`src/rtl/muldiv_pkg.sv`:
```
// muldiv_pkg: shared definitions for the iterative multiply/divide unit.
//   muldiv_op_t    operation encoding presented on the op port
//   muldiv_state_t control FSM states
//   MULDIV_WIDTH   default operand/result width
package muldiv_pkg;

  typedef enum logic [1:0] {
    OP_MUL   = 2'b00,
    OP_UMULH = 2'b01,
    OP_UDIV  = 2'b10,
    OP_SDIV  = 2'b11
  } muldiv_op_t;

  typedef enum logic [1:0] {
    S_IDLE = 2'b00,
    S_CALC = 2'b01,
    S_DONE = 2'b10
  } muldiv_state_t;

  localparam int MULDIV_WIDTH = 64;

endpackage

```
`src/rtl/muldiv_unit.sv`:
```
// muldiv_unit: iterative WIDTH-bit multiply/divide execute unit placed after the
// register file. One request is accepted in IDLE, computed over WIDTH cycles
// (radix-2 shift-add multiply or restoring divide) and offered to writeback.
// Ports:
//   clk, reset          clock, synchronous active-high reset
//   in_valid, in_ready  request handshake (in_ready high only in IDLE)
//   op, A, B, dest      operation, operands, destination register index
//   out_valid,out_ready result handshake toward writeback
//   result, out_wa      register-file Writedata / wa3
//   RegWrite            out_valid & out_ready, register-file write enable
module muldiv_unit
  import muldiv_pkg::*;
#(
  parameter int WIDTH  = MULDIV_WIDTH,
  parameter int REG_AW = 5
) (
  input  logic              clk,
  input  logic              reset,
  input  logic              in_valid,
  output logic              in_ready,
  input  logic [1:0]        op,
  input  logic [WIDTH-1:0]  A,
  input  logic [WIDTH-1:0]  B,
  input  logic [REG_AW-1:0] dest,
  output logic              out_valid,
  input  logic              out_ready,
  output logic [WIDTH-1:0]  result,
  output logic [REG_AW-1:0] out_wa,
  output logic              RegWrite
);

  localparam int CNT_W = $clog2(WIDTH) + 1;

  muldiv_state_t      state;
  muldiv_op_t         op_q;
  logic [2*WIDTH-1:0] acc;    // {product hi, multiplier} or {remainder, dividend/quotient}
  logic [WIDTH-1:0]   opnd;   // multiplicand or divisor
  logic [CNT_W-1:0]   cnt;
  logic               neg_q;

  logic [2*WIDTH-1:0] mul_next;
  logic [2*WIDTH-1:0] div_next;
  logic [WIDTH-1:0]   final_res;
  logic               last;
  logic               is_div;
  logic               div_zero;
  muldiv_op_t         op_in;

  // Shift-add step: add multiplicand into the high half when the current
  // multiplier bit is set, then shift the whole product right, keeping the carry.
  function automatic logic [2*WIDTH-1:0] mul_step(input logic [2*WIDTH-1:0] p,
                                                  input logic [WIDTH-1:0]   m);
    logic [WIDTH:0] sum;
    sum = {1'b0, p[2*WIDTH-1:WIDTH]} + (p[0] ? {1'b0, m} : '0);
    return {sum, p[WIDTH-1:1]};
  endfunction

  // Restoring step: shift the next dividend bit into the remainder and subtract
  // the divisor; a borrow out of the extra top bit means the subtraction is undone.
  function automatic logic [2*WIDTH-1:0] div_step(input logic [2*WIDTH-1:0] p,
                                                  input logic [WIDTH-1:0]   d);
    logic [WIDTH:0] rem_sh;
    logic [WIDTH:0] diff;
    rem_sh = {p[2*WIDTH-1:WIDTH], p[WIDTH-1]};
    diff   = rem_sh - {1'b0, d};
    if (diff[WIDTH]) return {rem_sh[WIDTH-1:0], p[WIDTH-2:0], 1'b0};
    else             return {diff[WIDTH-1:0],   p[WIDTH-2:0], 1'b1};
  endfunction

  // Magnitude modulo 2^WIDTH; the most negative value maps onto itself, which
  // as an unsigned number is exactly its magnitude.
  function automatic logic [WIDTH-1:0] abs_val(input logic signed [WIDTH-1:0] v);
    logic signed [WIDTH-1:0] r;
    r = v[WIDTH-1] ? -v : v;
    return r;
  endfunction

  function automatic logic [WIDTH-1:0] sel_result(input muldiv_op_t         o,
                                                  input logic [2*WIDTH-1:0] prod,
                                                  input logic [2*WIDTH-1:0] quo,
                                                  input logic               neg);
    logic signed [WIDTH-1:0] q;
    q = quo[WIDTH-1:0];
    case (o)
      OP_MUL:   return prod[WIDTH-1:0];
      OP_UMULH: return prod[2*WIDTH-1:WIDTH];
      OP_UDIV:  return quo[WIDTH-1:0];
      default:  return neg ? -q : q;
    endcase
  endfunction

  always_comb begin
    op_in     = muldiv_op_t'(op);
    is_div    = (op_in == OP_UDIV) || (op_in == OP_SDIV);
    div_zero  = is_div && (B == '0);
    mul_next  = mul_step(acc, opnd);
    div_next  = div_step(acc, opnd);
    last      = (cnt == CNT_W'(WIDTH - 1));
    final_res = sel_result(op_q, mul_next, div_next, neg_q);
  end

  assign in_ready  = (state == S_IDLE);
  assign out_valid = (state == S_DONE);
  assign RegWrite  = out_valid & out_ready;

  always_ff @(posedge clk) begin
    if (reset) begin
      state  <= S_IDLE;
      op_q   <= OP_MUL;
      acc    <= '0;
      opnd   <= '0;
      cnt    <= '0;
      neg_q  <= 1'b0;
      result <= '0;
      out_wa <= '0;
    end else begin
      case (state)
        // Accept: latch request and seed the datapath
        S_IDLE: begin
          if (in_valid) begin
            op_q   <= op_in;
            out_wa <= dest;
            cnt    <= '0;
            neg_q  <= 1'b0;
            if (div_zero) begin
              result <= '0;
              state  <= S_DONE;
            end else begin
              state <= S_CALC;
              case (op_in)
                OP_MUL, OP_UMULH: begin
                  opnd <= A;
                  acc  <= {{WIDTH{1'b0}}, B};
                end
                OP_UDIV: begin
                  opnd <= B;
                  acc  <= {{WIDTH{1'b0}}, A};
                end
                default: begin
                  opnd  <= abs_val(B);
                  acc   <= {{WIDTH{1'b0}}, abs_val(A)};
                  neg_q <= A[WIDTH-1] ^ B[WIDTH-1];
                end
              endcase
            end
          end
        end
        // Iterate: one product/quotient bit per cycle, result registered on the last
        S_CALC: begin
          acc <= op_q[1] ? div_next : mul_next;
          cnt <= cnt + 1'b1;
          if (last) begin
            result <= final_res;
            state  <= S_DONE;
          end
        end
        // Offer: hold result until writeback takes it
        S_DONE: begin
          if (out_ready) state <= S_IDLE;
        end
        default: state <= S_IDLE;
      endcase
    end
  end

endmodule
```
`config.mk`:
```
export PLATFORM = ihp-sg13g2
export DESIGN_NAME = muldiv_unit
export DESIGN_NICKNAME = d
export VERILOG_FILES = /design/src/rtl/muldiv_pkg.sv /design/src/rtl/muldiv_unit.sv
export SDC_FILE = /design/constraint.sdc
export NUM_CORES = 1
export LEC_CHECK = 0
export BUFFER_PORTS_ARGS = -buffer_cell sg13g2_buf_2
export CAP_MARGIN = 20
export CORE_MARGIN = 25
export CORE_UTILIZATION = 35
export CTS_CLUSTER_DIAMETER = 80
export DETAILED_ROUTE_END_ITERATION = 7
export GPL_ROUTABILITY_DRIVEN = 0
export PLACE_DENSITY = 0.54
export SETUP_SLACK_MARGIN = 0.3
export SLEW_MARGIN = 20
export SYNTH_ARGS = -nofsm -noshare
export SYNTH_HDL_FRONTEND = slang
export SYNTH_SLANG_ARGS = --single-unit
```
`constraint.sdc`:
```
create_clock -name clk -period 7.45 [get_ports clk]
set_clock_uncertainty 0.05 [all_clocks]
set_input_delay 0.745 -clock clk [delete_from_list [all_inputs] [get_ports clk]]
set_output_delay 0.745 -clock clk [all_outputs]
set_load 0.01 [all_outputs]
```
`ihp-sg13g2_excerpts/config.mk`:
```
# From ihp-sg13g2/config.mk (excerpt)
# A value set with ?= is a default, which the design's own settings replace.
export DONT_USE_CELLS += \
sg13g2_lgcp_1 \
sg13g2_sighold \
sg13g2_slgcp_1 \
sg13g2_dfrbp_2
export IO_PLACER_V ?= Metal2
export IO_PLACER_H ?= Metal3
export MIN_ROUTING_LAYER    ?= Metal2
export MAX_ROUTING_LAYER    ?= Metal5
```
`ihp-sg13g2_excerpts/tech.lef`:
```
# From ihp-sg13g2/lef/sg13g2_tech.lef (excerpt)
LAYER Metal1
  TYPE ROUTING ;
  DIRECTION HORIZONTAL ;
  PITCH 0.42 ;
  WIDTH 0.16 ;
END Metal1
LAYER Metal2
  TYPE ROUTING ;
  DIRECTION VERTICAL ;
  PITCH 0.48 ;
  WIDTH 0.20 ;
END Metal2
LAYER Metal3
  TYPE ROUTING ;
  DIRECTION HORIZONTAL ;
  PITCH 0.42 ;
  WIDTH 0.20 ;
END Metal3
LAYER Metal4
  TYPE ROUTING ;
  DIRECTION VERTICAL ;
  PITCH 0.48 ;
  WIDTH 0.20 ;
END Metal4
LAYER Metal5
  TYPE ROUTING ;
  DIRECTION HORIZONTAL ;
  PITCH 0.42 ;
  WIDTH 0.20 ;
END Metal5
# From ihp-sg13g2/lef/sg13g2_stdcell.lef (excerpt)
SITE CoreSite
  CLASS CORE ;
  SIZE 0.48 BY 3.78 ;
END CoreSite
```
`ihp-sg13g2_excerpts/setRC.tcl`:
```
# From ihp-sg13g2/setRC.tcl (excerpt)
# kohm/um and pF/um, for estimates until the routed wires are extracted.
set_layer_rc -layer Metal2 -resistance 2.53519E-03 -capacitance 1.69121E-04
set_layer_rc -layer Metal3 -resistance 1.54329E-03 -capacitance 1.82832E-04
set_layer_rc -layer Metal4 -resistance 6.31424E-04 -capacitance 1.66454E-04
set_layer_rc -layer Metal5 -resistance 6.84051E-04 -capacitance 8.57431E-05
set_wire_rc -signal -resistance 2.07259E-03 -capacitance 1.73072E-04
set_wire_rc -clock -resistance 2.48603E-03 -capacitance 1.44812E-04
```
`ihp-sg13g2_excerpts/cells.lib`:
```
/* Parts of the Liberty data used for synthesis and timing (excerpt, values as in the source).
   Cells: for some kinds of gate, the type with the most instances after synthesis (run 1). Some
   cells of the worst setup path after synthesis (run 1) are included. Delay tables are given for
   some arcs of that path. Of an arc's conditions, only those that set its delay on the path are
   kept. Further tables are examples, with their first few index points only. Other cells,
   attributes and tables are omitted. */
/* ihp-sg13g2/lib/sg13g2_stdcell_typ_1p20V_25C.lib */
library (sg13g2_stdcell_typ_1p20V_25C) {
  delay_model : table_lookup;
  capacitive_load_unit (1,pf);
  leakage_power_unit : "1pW";
  time_unit : "1ns";
  voltage_unit : "1V";
  nom_temperature : 25;
  nom_voltage : 1.2;
  operating_conditions (sg13g2_stdcell_typ_1p20V_25C) {
    process : 1;
    temperature : 25;
    voltage : 1.2;
  }
  power_lut_template (POWER_7x7ds1) {
    variable_1 : input_transition_time;
    variable_2 : total_output_net_capacitance;
  }
  lu_table_template (TIMING_DELAY_7x7ds1) {
    variable_1 : input_net_transition;
    variable_2 : total_output_net_capacitance;
  }
  cell (sg13g2_a21o_1) {
    area : 12.7008;
    pin (X) {
      direction : "output";
      function : "((A1*A2)+B1)";
      timing () {
        related_pin : "A1";
        timing_sense : positive_unate;
        timing_type : combinational;
        when : "!B1";
        cell_fall (TIMING_DELAY_7x7ds1) {
          index_1 ("0.0186, 0.0966, 0.174, 0.3294, 0.6408, 1.263, 2.5074");
          index_2 ("0.001, 0.0234, 0.039, 0.0648, 0.108, 0.18, 0.3");
          values ( \
            "0.0920313, 0.15567, 0.191379, 0.249237, 0.345431, 0.50541, 0.771917", \
            "0.121914, 0.18623, 0.222115, 0.27992, 0.376049, 0.536137, 0.802504", \
            "0.142003, 0.208081, 0.244239, 0.302252, 0.39852, 0.558587, 0.824769", \
            "0.171254, 0.24099, 0.277612, 0.336056, 0.432499, 0.592608, 0.85904", \
            "0.209216, 0.28636, 0.324124, 0.382978, 0.479533, 0.63979, 0.906487", \
            "0.254496, 0.345753, 0.386177, 0.447115, 0.543385, 0.703412, 0.970003", \
            "0.310362, 0.422948, 0.468375, 0.53322, 0.633791, 0.795325, 1.06228" \
          );
        }
      }
    }
    pin (A1) {
      direction : "input";
      capacitance : 0.00271758;
      rise_capacitance : 0.00270998;
      fall_capacitance : 0.00272519;
    }
    pin (A2) {
      direction : "input";
      capacitance : 0.00280734;
      rise_capacitance : 0.00285139;
      fall_capacitance : 0.00276328;
    }
    pin (B1) {
      direction : "input";
      capacitance : 0.00263163;
      rise_capacitance : 0.00269596;
      fall_capacitance : 0.00256731;
    }
  }
  cell (sg13g2_a21oi_1) {
    area : 9.072;
    cell_leakage_power : 114.477;
    pin (Y) {
      direction : "output";
      function : "!((A1*A2)+B1)";
      internal_power () {
        related_pin : "B1";
        rise_power (POWER_7x7ds1) {
          index_1 ("0.0186, 0.0966");
          index_2 ("0.001, 0.0234, 0.039");
          values ( \
            "0.00220478, 0.00264468, 0.0026041", \
            "0.00214634, 0.00240001, 0.00244723" \
          );
        }
      }
    }
    pin (A1) {
      direction : "input";
      capacitance : 0.00301392;
      rise_capacitance : 0.00298592;
      fall_capacitance : 0.00304192;
    }
    pin (A2) {
      direction : "input";
      capacitance : 0.00304949;
      rise_capacitance : 0.00309582;
      fall_capacitance : 0.00300316;
    }
    pin (B1) {
      direction : "input";
      capacitance : 0.00287829;
      rise_capacitance : 0.0029488;
      fall_capacitance : 0.00280779;
    }
  }
  cell (sg13g2_nand2_1) {
    area : 7.2576;
    cell_leakage_power : 81.2456;
    pin (Y) {
      direction : "output";
      function : "!(A*B)";
    }
    pin (A) {
      direction : "input";
      capacitance : 0.00288593;
      rise_capacitance : 0.00292764;
      fall_capacitance : 0.00284422;
    }
    pin (B) {
      direction : "input";
      capacitance : 0.00297812;
      rise_capacitance : 0.00309603;
      fall_capacitance : 0.0028602;
    }
  }
  cell (sg13g2_nor2_1) {
    area : 7.2576;
    cell_leakage_power : 82.9235;
    pin (Y) {
      direction : "output";
      function : "!(A+B)";
      internal_power () {
        related_pin : "B";
        rise_power (POWER_7x7ds1) {
          index_1 ("0.0186, 0.0966");
          index_2 ("0.001, 0.0234, 0.039");
          values ( \
            "0.00214703, 0.00254861, 0.00255102", \
            "0.00206685, 0.00230515, 0.00233929" \
          );
        }
      }
    }
    pin (A) {
      direction : "input";
      capacitance : 0.00304068;
      rise_capacitance : 0.00301218;
      fall_capacitance : 0.00306918;
    }
    pin (B) {
      direction : "input";
      capacitance : 0.00291906;
      rise_capacitance : 0.00299277;
      fall_capacitance : 0.00284534;
    }
  }
  cell (sg13g2_nor4_2) {
    area : 21.7728;
    pin (Y) {
      direction : "output";
      function : "!(A+B+C+D)";
      timing () {
        related_pin : "C";
        timing_sense : negative_unate;
        timing_type : combinational;
        cell_rise (TIMING_DELAY_7x7ds1) {
          index_1 ("0.0186, 0.0966, 0.174, 0.3294, 0.6408, 1.263, 2.5074");
          index_2 ("0.001, 0.0468, 0.078, 0.1296, 0.216, 0.36, 0.6");
          values ( \
            "0.0914896, 0.366506, 0.550948, 0.855455, 1.36546, 2.2153, 3.6316", \
            "0.115165, 0.392629, 0.577629, 0.883228, 1.39341, 2.24354, 3.6603", \
            "0.13108, 0.416917, 0.602156, 0.908036, 1.41844, 2.26848, 3.6865", \
            "0.153907, 0.466131, 0.653109, 0.959166, 1.47017, 2.32141, 3.73868", \
            "0.184139, 0.555214, 0.753106, 1.06475, 1.57717, 2.42881, 3.84633", \
            "0.230443, 0.693614, 0.92144, 1.25852, 1.78741, 2.64101, 4.05772", \
            "0.308915, 0.898428, 1.17894, 1.57503, 2.16212, 3.05847, 4.48963" \
          );
        }
      }
    }
    pin (A) {
      direction : "input";
      capacitance : 0.00575888;
      rise_capacitance : 0.00569235;
      fall_capacitance : 0.0058254;
    }
    pin (B) {
      direction : "input";
      capacitance : 0.00571716;
      rise_capacitance : 0.00569981;
      fall_capacitance : 0.0057345;
    }
    pin (C) {
      direction : "input";
      capacitance : 0.00567206;
      rise_capacitance : 0.00570015;
      fall_capacitance : 0.00564397;
    }
    pin (D) {
      direction : "input";
      capacitance : 0.00553397;
      rise_capacitance : 0.00571868;
      fall_capacitance : 0.00534926;
    }
  }
}
```
# Cells and area after synthesis (run 1), for the excerpt's cell types
# cell count total_area_um2
set synth_cell_usage {}
lappend synth_cell_usage {nor2_1 610 4427.1}
lappend synth_cell_usage {nand2_1 573 4158.6}
lappend synth_cell_usage {a21oi_1 528 4790.0}
lappend synth_cell_usage {a21o_1 78 990.7}
lappend synth_cell_usage {nor4_2 10 217.7}
lappend synth_cell_usage {{other types (33)} 3179 43273.8}
lappend synth_cell_usage {{all cells} 4978 57858.0}

# Slew, load and delay along the worst setup path after synthesis (run 1)
# OpenSTA, ideal clock, no wires.
dict set report synth_launch {
  kind {input to register}
  port_arrival_ns 0.7450
}
# cell pins edge_in_out input_transition_ns load_pF arc_delay_ns
set synth_path_arcs {}
lappend synth_path_arcs {buf_4 {A to X} {fall to fall} 0.0000 0.0173 0.0648}
lappend synth_path_arcs {nor4_2 {B to Y} {fall to rise} 0.0277 0.0082 0.1523}
lappend synth_path_arcs {and4_1 {D to X} {rise to rise} 0.1308 0.0027 0.1829}
lappend synth_path_arcs {buf_2 {A to X} {rise to rise} 0.0382 0.0092 0.0782}
lappend synth_path_arcs {nand4_1 {C to Y} {rise to fall} 0.0317 0.0026 0.0961}
lappend synth_path_arcs {buf_2 {A to X} {fall to fall} 0.0702 0.0138 0.1025}
lappend synth_path_arcs {nor4_2 {C to Y} {fall to rise} 0.0358 0.0087 0.1430}
lappend synth_path_arcs {and2_1 {A to X} {rise to rise} 0.1361 0.0057 0.1241}
lappend synth_path_arcs {nor2b_2 {B_N to Y} {rise to rise} 0.0407 0.0077 0.1090}
lappend synth_path_arcs {and4_1 {A to X} {rise to rise} 0.0507 0.0039 0.1368}
lappend synth_path_arcs {buf_4 {A to X} {rise to rise} 0.0424 0.0147 0.0948}
lappend synth_path_arcs {nand2_2 {A to Y} {rise to fall} 0.0331 0.0036 0.0374}
lappend synth_path_arcs {buf_4 {A to X} {fall to fall} 0.0311 0.0236 0.0842}
lappend synth_path_arcs {nor4_2 {C to Y} {fall to rise} 0.0332 0.0152 0.1814}
lappend synth_path_arcs {nand4_1 {C to Y} {rise to fall} 0.1884 0.0036 0.1471}
lappend synth_path_arcs {buf_4 {A to X} {fall to fall} 0.0911 0.0287 0.1167}
lappend synth_path_arcs {a21o_1 {A1 to X} {fall to fall} 0.0386 0.0036 0.1069}
lappend synth_path_arcs {buf_4 {A to X} {fall to fall} 0.0295 0.0175 0.0792}
lappend synth_path_arcs {nor2_2 {B to Y} {fall to rise} 0.0288 0.0087 0.0578}
lappend synth_path_arcs {buf_8 {A to X} {rise to rise} 0.0562 0.0307 0.0858}
lappend synth_path_arcs {buf_8 {A to X} {rise to rise} 0.0303 0.0474 0.0797}
lappend synth_path_arcs {a21o_1 {A2 to X} {rise to rise} 0.0372 0.0014 0.0939}
dict set report synth_capture {
  arrival_time_ns 3.0998
  required_time_ns 7.2826
  slack_ns 4.1828
}

==> results of run 1 <==
## power breakdown
group | total (mW) | internal [mW] | switching (mW)
Clock | 1.92 | 1.32 | 0.588
Sequential | 2.18 | 2.09 | 0.0918
Combinational | 1.24 | 0.426 | 0.811
Total | 5.34 | 3.84 | 1.49
## logic make-up (layout without fill, tap and decap cells)
logic type                after synthesis  in the layout  synth area share
other                                   1            274          0.000125
muxes                                  68             68            0.0213
AOI/OAI and AO/OA                    1320           1320             0.228
xor gates and xnor gates              389            389            0.0976
buffers and inverters                 872            947             0.123
and+or+nand+nor                      2055           2055             0.299
DFF                                   273            273             0.231
## cell type report
class | instances | area, µm²
fillers | 11061 | 102000
inverters | 165 | 898
tie cells | 273 | 1980
clock buffers | 68 | 3060
clock inverters | 11 | 79.8
repair buffers | 703 | 5480
multi-input cells | 3832 | 37400
flip-flops and latches | 273 | 13400
diodes | 1 | 5.44
## placed cells by master, fill, tap and decap left out, types with 52 or more instances in the layout
cell and count:
buf_16 67, nor4_1 52, tiehi 273, and2_1 73, a21o_1 78, mux2_1 68, dfrbpq_1 273, nor3_1 122
buf_2 211, inv_1 171, or2_1 70, buf_1 492, o21ai_1 455, a221oi_1 123, nand3_1 150, nand2_1 573
xnor2_1 291, a22oi_1 134, nor2b_1 122, a21oi_1 528, nand2b_1 117, xor2_1 98, nor2_1 610
## final timing paths
| path | startpoint | to | cells past startpoint |
|---|---|---|---|
| min reg2reg | result[45] | result[45] | 2 |
| max reg2reg | opnd[13] | result[55] | 17 |
| max | B[2] | result[53] | 20 |
| min | result[45] | result[45] | 2 |
## critical path: cells and delay by family
kind                   cells  cell delay (ns)
AO/OA/AOI/OAI              2             0.19
buffers and inverters      6             0.88
AND/OR/NAND/NOR           12             3.03
## routing by layer
metal   up-vias  GRT usage  routed length, µm
Metal2    16449      0.253              85700
Metal4       44    0.00426               9970
Metal5        -          0                423
Metal3     1202      0.184              84400
Metal1    17242          -                  -
## flip-flops by register name, summed over array words and instances, names as in the netlist
register  flops
neg_q         1
out_wa        5
opnd         64
cnt           7
op_q          2
state         2
result       64
acc         128
## synth_stat cells, types with 98 or more instances
| cell | count | share of area |
|---|---|---|
| a21oi_1 | 528 | 0.083 |
| a221oi_1 | 123 | 0.031 |
| a22oi_1 | 134 | 0.025 |
| buf_1 | 520 | 0.065 |
| buf_2 | 108 | 0.017 |
| dfrbpq_1 | 273 | 0.23 |
| inv_1 | 165 | 0.016 |
| nand2_1 | 573 | 0.072 |
| nand2b_1 | 117 | 0.018 |
| nand3_1 | 150 | 0.024 |
| nor2_1 | 610 | 0.077 |
| nor2b_1 | 122 | 0.019 |
| nor3_1 | 122 | 0.019 |
| o21ai_1 | 455 | 0.071 |
| xnor2_1 | 291 | 0.073 |
| xor2_1 | 98 | 0.025 |
==> flow_metrics.tcl, run 1 <==
set metrics [dict create \
    insertion_delay_ns 0.29 \
    synth_area_um2 57900 \
    clkTransAtPathRegs_ns 0.02 \
    postCtsHoldBufs 0 \
    setup_tns_ns 0 \
    maxCapViolations 0 \
    die_area_um2 208000 \
    yosysUniqueCellTypes 38 \
    io_buffers 210 \
    fin_util 0.379 \
    drv_fanout 0 \
    h-tree-depth 3 \
    overflow 0 \
    cts_sinks 273 \
    p_per_area_nw_per_um2 85.8 \
    area.growth.synth_to_final_pct 7.56 \
    rrSetupSlack_ns 3.07 \
    ant_nets 0 \
    hold_viol 0 \
    antenna_found_initial 11 \
    cpPeakStageDelay_ns 0.70 \
    outcome "complete, no violations" \
    dpl_cell_area_um2 59100 \
    io_pins 211 \
    stdcell_count 5326 \
    drcViolationCount 0 \
    cts_resized 0 \
    worst_ep_arrival_time_ns 4.86 \
    synth.avg_cell_area_um2 11.6 \
    grt_max_degree 9 \
    cts_buffers 53 \
    dr.pass1.iters 5 \
    setup_viol 0 \
    slew_headroom 0.615 \
    synthCells 4978 \
    p_leak_nw 6540 \
    cp_common_cell "buf_1" \
    die_w_um 457 \
    nWellTaps 0 \
    avgRoutedWirePerCell_um 33.9 \
    yosys_warnings 1 \
    cp_slowest_cell "nand4_1" \
    num_vias 34937 \
    grt_use_total 0.109 \
    period_share 0.636 \
    core-area_um2 164000 \
    dp.cells 5246 \
    crit_fanout 8 \
    max_freq_ghz 0.211 \
    ys_ff_latch 273 \
    hp-class "reg2reg" \
    worst_hold_slack_ns 0.234 \
    routed_wl_um 181000 \
    detailedRoute.firstIterationViolations 2369 \
    cts_buffer_depth 3 \
    ys_seq_area_frac 0.231 \
    layout_min_cycle_time_ns 4.74 \
    crit_chain "buf_2 > nor4_2 > and4_1 > nand4_1 > nor4_2 > and2_1 > nor2b_2 > and4_1 > nand2_2 > nor4_2 > nand4_1 > nor2_2 > nor3_1 > buf_1 > buf_1 > buf_1 > buf_1 > buf_1 > a22oi_1 > o21ai_1" \
    worst_pin_slew_ns 0.966 \
    power_mw 5.34 \
    end_kind "flip-flop" \
    ir_worst_vdd_mv 3.26 \
    final_nets 5440 \
    initial_core_util 0.352 \
    num_rows 107 \
    pre_cts_ws_ns 2.47 \
    cts_root_buffer "buf_16" \
    startpoint_type "input port" \
    cts_tree "built" \
    dp_hpwl_um 153000 \
    grt_pass1_wl_um 260000 \
    ys.flop_type "dfrbpq_1" \
    rsz0062_at_grt "false" \
    final_max_slew_viol_count 0 \
    setup_ws_ns 2.71 \
    cp.required_ns 7.57 \
    post-cts-setup-buffer-count 0 \
    viasPerCell 6.56 \
    drive_gt1_frac 0.0582 \
    die_h_um 457 \
    critical_path_class "in2reg" \
    fin_area_um2 62200 \
    grt_pass1_vias 33819 \
]
No activity file was read; power rests on OpenSTA's default activity.
==> run 2, diff against run 1 <==
--- a/config.mk
+++ b/config.mk
@@ -12,7 +12,7 @@
 export CTS_CLUSTER_DIAMETER = 80
 export DETAILED_ROUTE_END_ITERATION = 7
 export GPL_ROUTABILITY_DRIVEN = 0
-export PLACE_DENSITY = 0.54
+export PLACE_DENSITY = 0.56
 export SETUP_SLACK_MARGIN = 0.3
 export SLEW_MARGIN = 20
 export SYNTH_ARGS = -nofsm -noshare
==> constraint.sdc (replaced) <==
create_clock -name clk -period 4.36 [get_ports clk]
set_clock_uncertainty 0.05 [all_clocks]
set_input_delay 0.436 -clock clk [delete_from_list [all_inputs] [get_ports clk]]
set_output_delay 0.436 -clock clk [all_outputs]
set_load 0.01 [all_outputs]
==> run 2 against run 1 <==
Die area is the same. Sequential cell count is the same. Clock power grew 64%. Critical endpoint is now acc[102]. Worst setup slack lost 2.1 ns. Worst hold slack lost 0.0014 ns. Count of clock-buffer cells in the layout shrank 1. Combinational power grew 73%.
==> flow_metrics.tcl, run 2 (synthesis results as in run 1) <==
set metrics [dict create \
    clkTransAtPathRegs_ns 0.02 \
    cts_tree "built" \
    insertion_delay_ns 0.29 \
    slew_headroom 0.656 \
    outcome "complete, no violations" \
    cts_sinks 273 \
    area.growth.synth_to_final_pct 7.76 \
    setup_tns_ns 0 \
    hold_viol 0 \
    layout_min_cycle_time_ns 3.80 \
    max_freq_ghz 0.263 \
    power_mw 9.03 \
    fin_area_um2 62400 \
    metal4_length_um 8740 \
    initial_core_util 0.352 \
    top_register "acc" \
    die_h_um 457 \
    nFillCells 11061 \
    end_kind "flip-flop" \
    hp-class "reg2reg" \
    ir_worst_vdd_mv 4.18 \
    startpoint_type "input port" \
    reg2reg_from "acc[0]" \
    overflow 0 \
    num_rows 107 \
    io_buffers 210 \
    worstHoldEndpoint "result[45]" \
    postCtsHoldBufs 0 \
    critical_path_class "in2reg" \
    cts_buffers 51 \
    ant_nets 0 \
    viasPerCell 6.56 \
    final_cell_mix "nor2_1 (610), nand2_1 (573), a21oi_1 (528)" \
    period_share 0.872 \
    dp_hpwl_um 152000 \
    ff2ff_path_depth 18 \
    worst_pin_slew_ns 0.863 \
    nWellTaps 0 \
    worst_ep_arrival_time_ns 3.89 \
    cts_root_buffer "buf_16" \
    rsz0062_at_grt "false" \
    largest_reg_flops 128 \
    dpl_cell_area_um2 59300 \
    p_per_area_nw_per_um2 145 \
    setup_ws_ns 0.560 \
    mostFrequentLayoutCell "nor2_1" \
    drive_gt1_frac 0.0611 \
    num_vias 35133 \
    final_max_slew_viol_count 0 \
    metal2Wirelength_um 87800 \
    detailedRoute.firstIterationViolations 2604 \
    cp.required_ns 4.45 \
    avgRoutedWirePerCell_um 33.6 \
    hold_path.startpoint "result[45]" \
    h-tree-depth 3 \
    reg2reg_to "acc[126]" \
    io_pins 211 \
    top_regs "acc x128, opnd x64, result x64" \
    dr.pass1.iters 5 \
    crit_fanout 8 \
    critical_path.startpoint "B[2]" \
    cts_resized 0 \
    routed_wl_um 180000 \
    cts_buffer_depth 3 \
    hold_depth 2 \
    post-cts-setup-buffer-count 0 \
    drcViolationCount 0 \
    grt_pass1_wl_um 259000 \
    setup_viol 0 \
    rrSetupSlack_ns 0.74 \
    final_nets 5468 \
    die_w_um 457 \
    worst_hold_slack_ns 0.233 \
    core-area_um2 164000 \
    drv_fanout 0 \
    maxCapViolations 0 \
    grt_use_total 0.108 \
    grt_pass1_vias 33753 \
    wl_metal3_um 82400 \
    grt_max_degree 9 \
    die_area_um2 208000 \
    antenna_found_initial 9 \
    pre_cts_ws_ns 0.378 \
    p_leak_nw 6540 \
]
run 2: cell types whose count changed in the layout (fill, tap and decap cells not counted), sizes merged:
cell       before  now
buf           771  800
inv           176  173
antennanp       1    2
run 2: final cells by class:
class,count,area [µm²],share of cell area
Clock buffer,67,2930,0.0470
Inverter,165,898,0.0144
Sequential cell,273,13400,0.214
Clock inverter,8,65.3,0.00105
Timing Repair Buffer,733,5740,0.0921
Antenna cell,2,10.9,0.000175
Tie cell,273,1980,0.0318
Multi-Input combinational cell,3832,37400,0.599
run 2: routing by layer:
| layer | GRT usage | vias to the layer above | share of wire |
|---|---|---|---|
| Metal1 | - | 17306 | - |
| Metal2 | 0.258 | 16607 | 0.49 |
| Metal3 | 0.180 | 1181 | 0.46 |
| Metal4 | 0.00125 | 39 | 0.049 |
| Metal5 | 0.00139 | - | 0.0051 |
run 2: worst max-delay path by stage:
stage / slack (ns) / to / cells past startpoint
final: 0.56 / acc[102] / 17
after global routing: 0.41 / acc[102] / 17
after CTS: 0.71 / acc[102] / 17
after detailed placement: 0.38 / acc[102] / 17
after global placement: 0.47 / acc[57] / 19
after floorplan: 1.40 / acc[114] / 22
run 2: worst max-delay path: stages:
cell and delay, ns:
buf_2 0.08, nor4_2 0.18, and4_1 0.25, nand4_1 0.27, nor4_2 0.22, and2_1 0.14
nor2b_2 0.17, and4_1 0.29, nand2_2 0.10, nor4_2 0.28, nand4_1 0.18, buf_1 0.26
a21oi_2 0.27, buf_2 0.23, buf_1 0.23, a21oi_1 0.13, a221oi_1 0.15
run 2: metrics by stage:
stage           util  std cells
2_1_floorplan      -       5250
3_3_place_gp   0.361       5276
3_5_place_dp   0.361       5276
4_1_cts        0.380       5351
5_1_grt        0.380       5352
6_report       0.380       5353
run 2: power by group:
part,switching [mW],total [mW],internal (mW)
Combinational,1.40,2.15,0.743
Clock,0.987,3.15,2.16
Sequential,0.158,3.73,3.57
Total,2.55,9.03,6.48
==> run 3, diff against run 2 <==
==> constraint.sdc (replaced) <==
create_clock -name clk -period 3.15 [get_ports clk]
set_clock_uncertainty 0.05 [all_clocks]
set_input_delay 0.315 -clock clk [delete_from_list [all_inputs] [get_ports clk]]
set_output_delay 0.315 -clock clk [all_outputs]
set_load 0.01 [all_outputs]
==> run 3 against run 2 <==
The flow now finishes with violations (setup timing). Global-route usage grew 0.68 points. Sequential cell count stayed put. Die area unchanged. Non-clock buffer count increased by 553. Routed wire length increased by 7.4%. Final area rose by 12%. Final cell count grew 10%. Critical path type is now reg2reg.
==> flow_metrics.tcl, run 3 (synthesis results as in run 1) <==
set metrics [dict create \
    drive_gt1_frac 0.133 \
    mostFrequentLayoutCell "buf_1" \
    area.growth.synth_to_final_pct 20.6 \
    dp_hpwl_um 161000 \
    io_pins 211 \
    cts_sinks 273 \
    cpPeakStageDelay_ns 0.20 \
    crit_fanout 4 \
    setup_tns_ns -0.195 \
    final_cell_mix "buf_1 (792), nand2_1 (549), nor2_1 (546)" \
    max_freq_ghz 0.299 \
    critical_path_class "reg2reg" \
    ir_worst_vdd_mv 12.7 \
    grt_max_degree 9 \
    setup_viol 1 \
    cts_buffers 51 \
    worst_pin_slew_ns 0.750 \
    postCtsHoldBufs 0 \
    die_h_um 457 \
    rrSetupSlack_ns -0.20 \
    p_leak_nw 6180 \
    rsz0062_at_grt "true" \
    die_w_um 457 \
    hold_depth 3 \
    hold_viol 0 \
    clkTransAtPathRegs_ns 0.03 \
    startpoint_type "flip-flop" \
    reg2reg_from "acc[107]" \
    initial_core_util 0.352 \
    outcome "finished with violations" \
    insertion_delay_ns 0.30 \
    final_max_slew_viol_count 0 \
    dr.pass1.iters 5 \
    num_rows 107 \
    maxCapViolations 0 \
    power_mw 13.5 \
    reg2reg_to "acc[111]" \
    final_nets 6021 \
    failed_checks "setup timing" \
    layout_min_cycle_time_ns 3.35 \
    nWellTaps 0 \
    core-area_um2 164000 \
    grt_use_total 0.115 \
    hp-class "in2reg" \
    h-tree-depth 3 \
    period_share 1.06 \
    viasPerCell 6.39 \
    avgRoutedWirePerCell_um 32.7 \
    ff2ff_path_depth 36 \
    cp_common_cell "buf_1" \
    cp_slowest_cell "dfrbpq_2" \
    grt_pass1_wl_um 275000 \
    drv_fanout 0 \
    cp.required_ns 3.28 \
    die_area_um2 208000 \
    grt_pass1_vias 35829 \
    routed_wl_um 193000 \
    end_kind "flip-flop" \
    largest_reg_flops 128 \
    detailedRoute.firstIterationViolations 2789 \
    antenna_found_initial 8 \
    slew_headroom 0.701 \
    setup_ws_ns -0.195 \
    top_regs "acc x128, opnd x64, result x64" \
    top_register "acc" \
    io_buffers 210 \
    dpl_cell_area_um2 63200 \
    worst_ep_arrival_time_ns 3.47 \
    cts_root_buffer "buf_16" \
    ant_nets 0 \
    worstHoldEndpoint "out_wa[1]" \
    hold_path.startpoint "dest[1]" \
    fin_area_um2 69800 \
    drcViolationCount 0 \
    cts_buffer_depth 3 \
    overflow 0 \
    num_vias 37806 \
    p_per_area_nw_per_um2 193 \
    cts_tree "built" \
]
run 3: cell count changes in the layout (fill, tap and decap cells not counted), moves of 40 or more:
cell / before / now
buf_1: 503 / 792
buf_2: 229 / 365
buf_4: 1 / 41
buf_8: 5 / 65
nor2_1: 610 / 546
nor2_2: 2 / 66
run 3: routing by layer:
layer | GRT usage | routed length (µm) | share of wire
Metal2 | 0.270 | 91700 | 0.47
Metal3 | 0.188 | 87500 | 0.45
Metal4 | 0.00744 | 13200 | 0.068
Metal5 | 0.00222 | 802 | 0.0042
run 3: power by group:
part	internal, mW	switching (mW)
Clock	3.03	1.40
Combinational	1.65	2.22
Sequential	4.95	0.208
run 3: worst max-delay path: cells and delay by family, from the launching register on:
family | cells | cell delay, ns
and+or+nand+nor | 7 | 0.72
AOI/OAI and AO/OA | 3 | 0.33
buffers and inverters | 25 | 1.77
DFF | 1 | 0.20
xor gates and xnor gates | 1 | 0.14
run 3: area by class of cell:
| cell class | count | area [µm²] |
|---|---|---|
| multi-input cells | 3832 | 38100 |
| tie cells | 273 | 1980 |
| repair buffers | 1286 | 12300 |
| clock buffers | 66 | 2970 |
| flip-flops and latches | 273 | 13400 |
| diodes | 6 | 32.7 |
| inverters | 165 | 902 |
| fillers | 10742 | 94500 |
| clock inverters | 12 | 70.8 |
run 3: how the worst max path moves through the flow:
stage,start,endpoint,cells past startpoint
detailed placement,acc[107],result[54],17
global route,acc[107],acc[111],36
finish,acc[107],acc[111],36
CTS,acc[0],result[62],21
floorplan,B[2],acc[114],22
global placement,acc[0],result[37],21
run 3: stage by stage:
step | utilization | std cells | hold slack (ns) | setup slack, ns
final | 0.425 | 5913 | 0.147 | -0.195
after global routing | 0.425 | 5911 | 0.0785 | -0.399
after CTS | 0.415 | 5850 | 0.0652 | 0.0800
after detailed placement | 0.385 | 5665 | 0.231 | -0.255
after global placement | 0.385 | 5665 | 0.228 | -0.217
after floorplan | - | 5250 | 0.235 | 0.313
run 3: timing repair:
action | in CTS | in global routing
resized for setup | 189 | 183
hold endpoints to repair | 0 | 0
setup endpoints to repair | 150 | 237
pin swaps | 131 | 196
setup buffers | 107 | 57
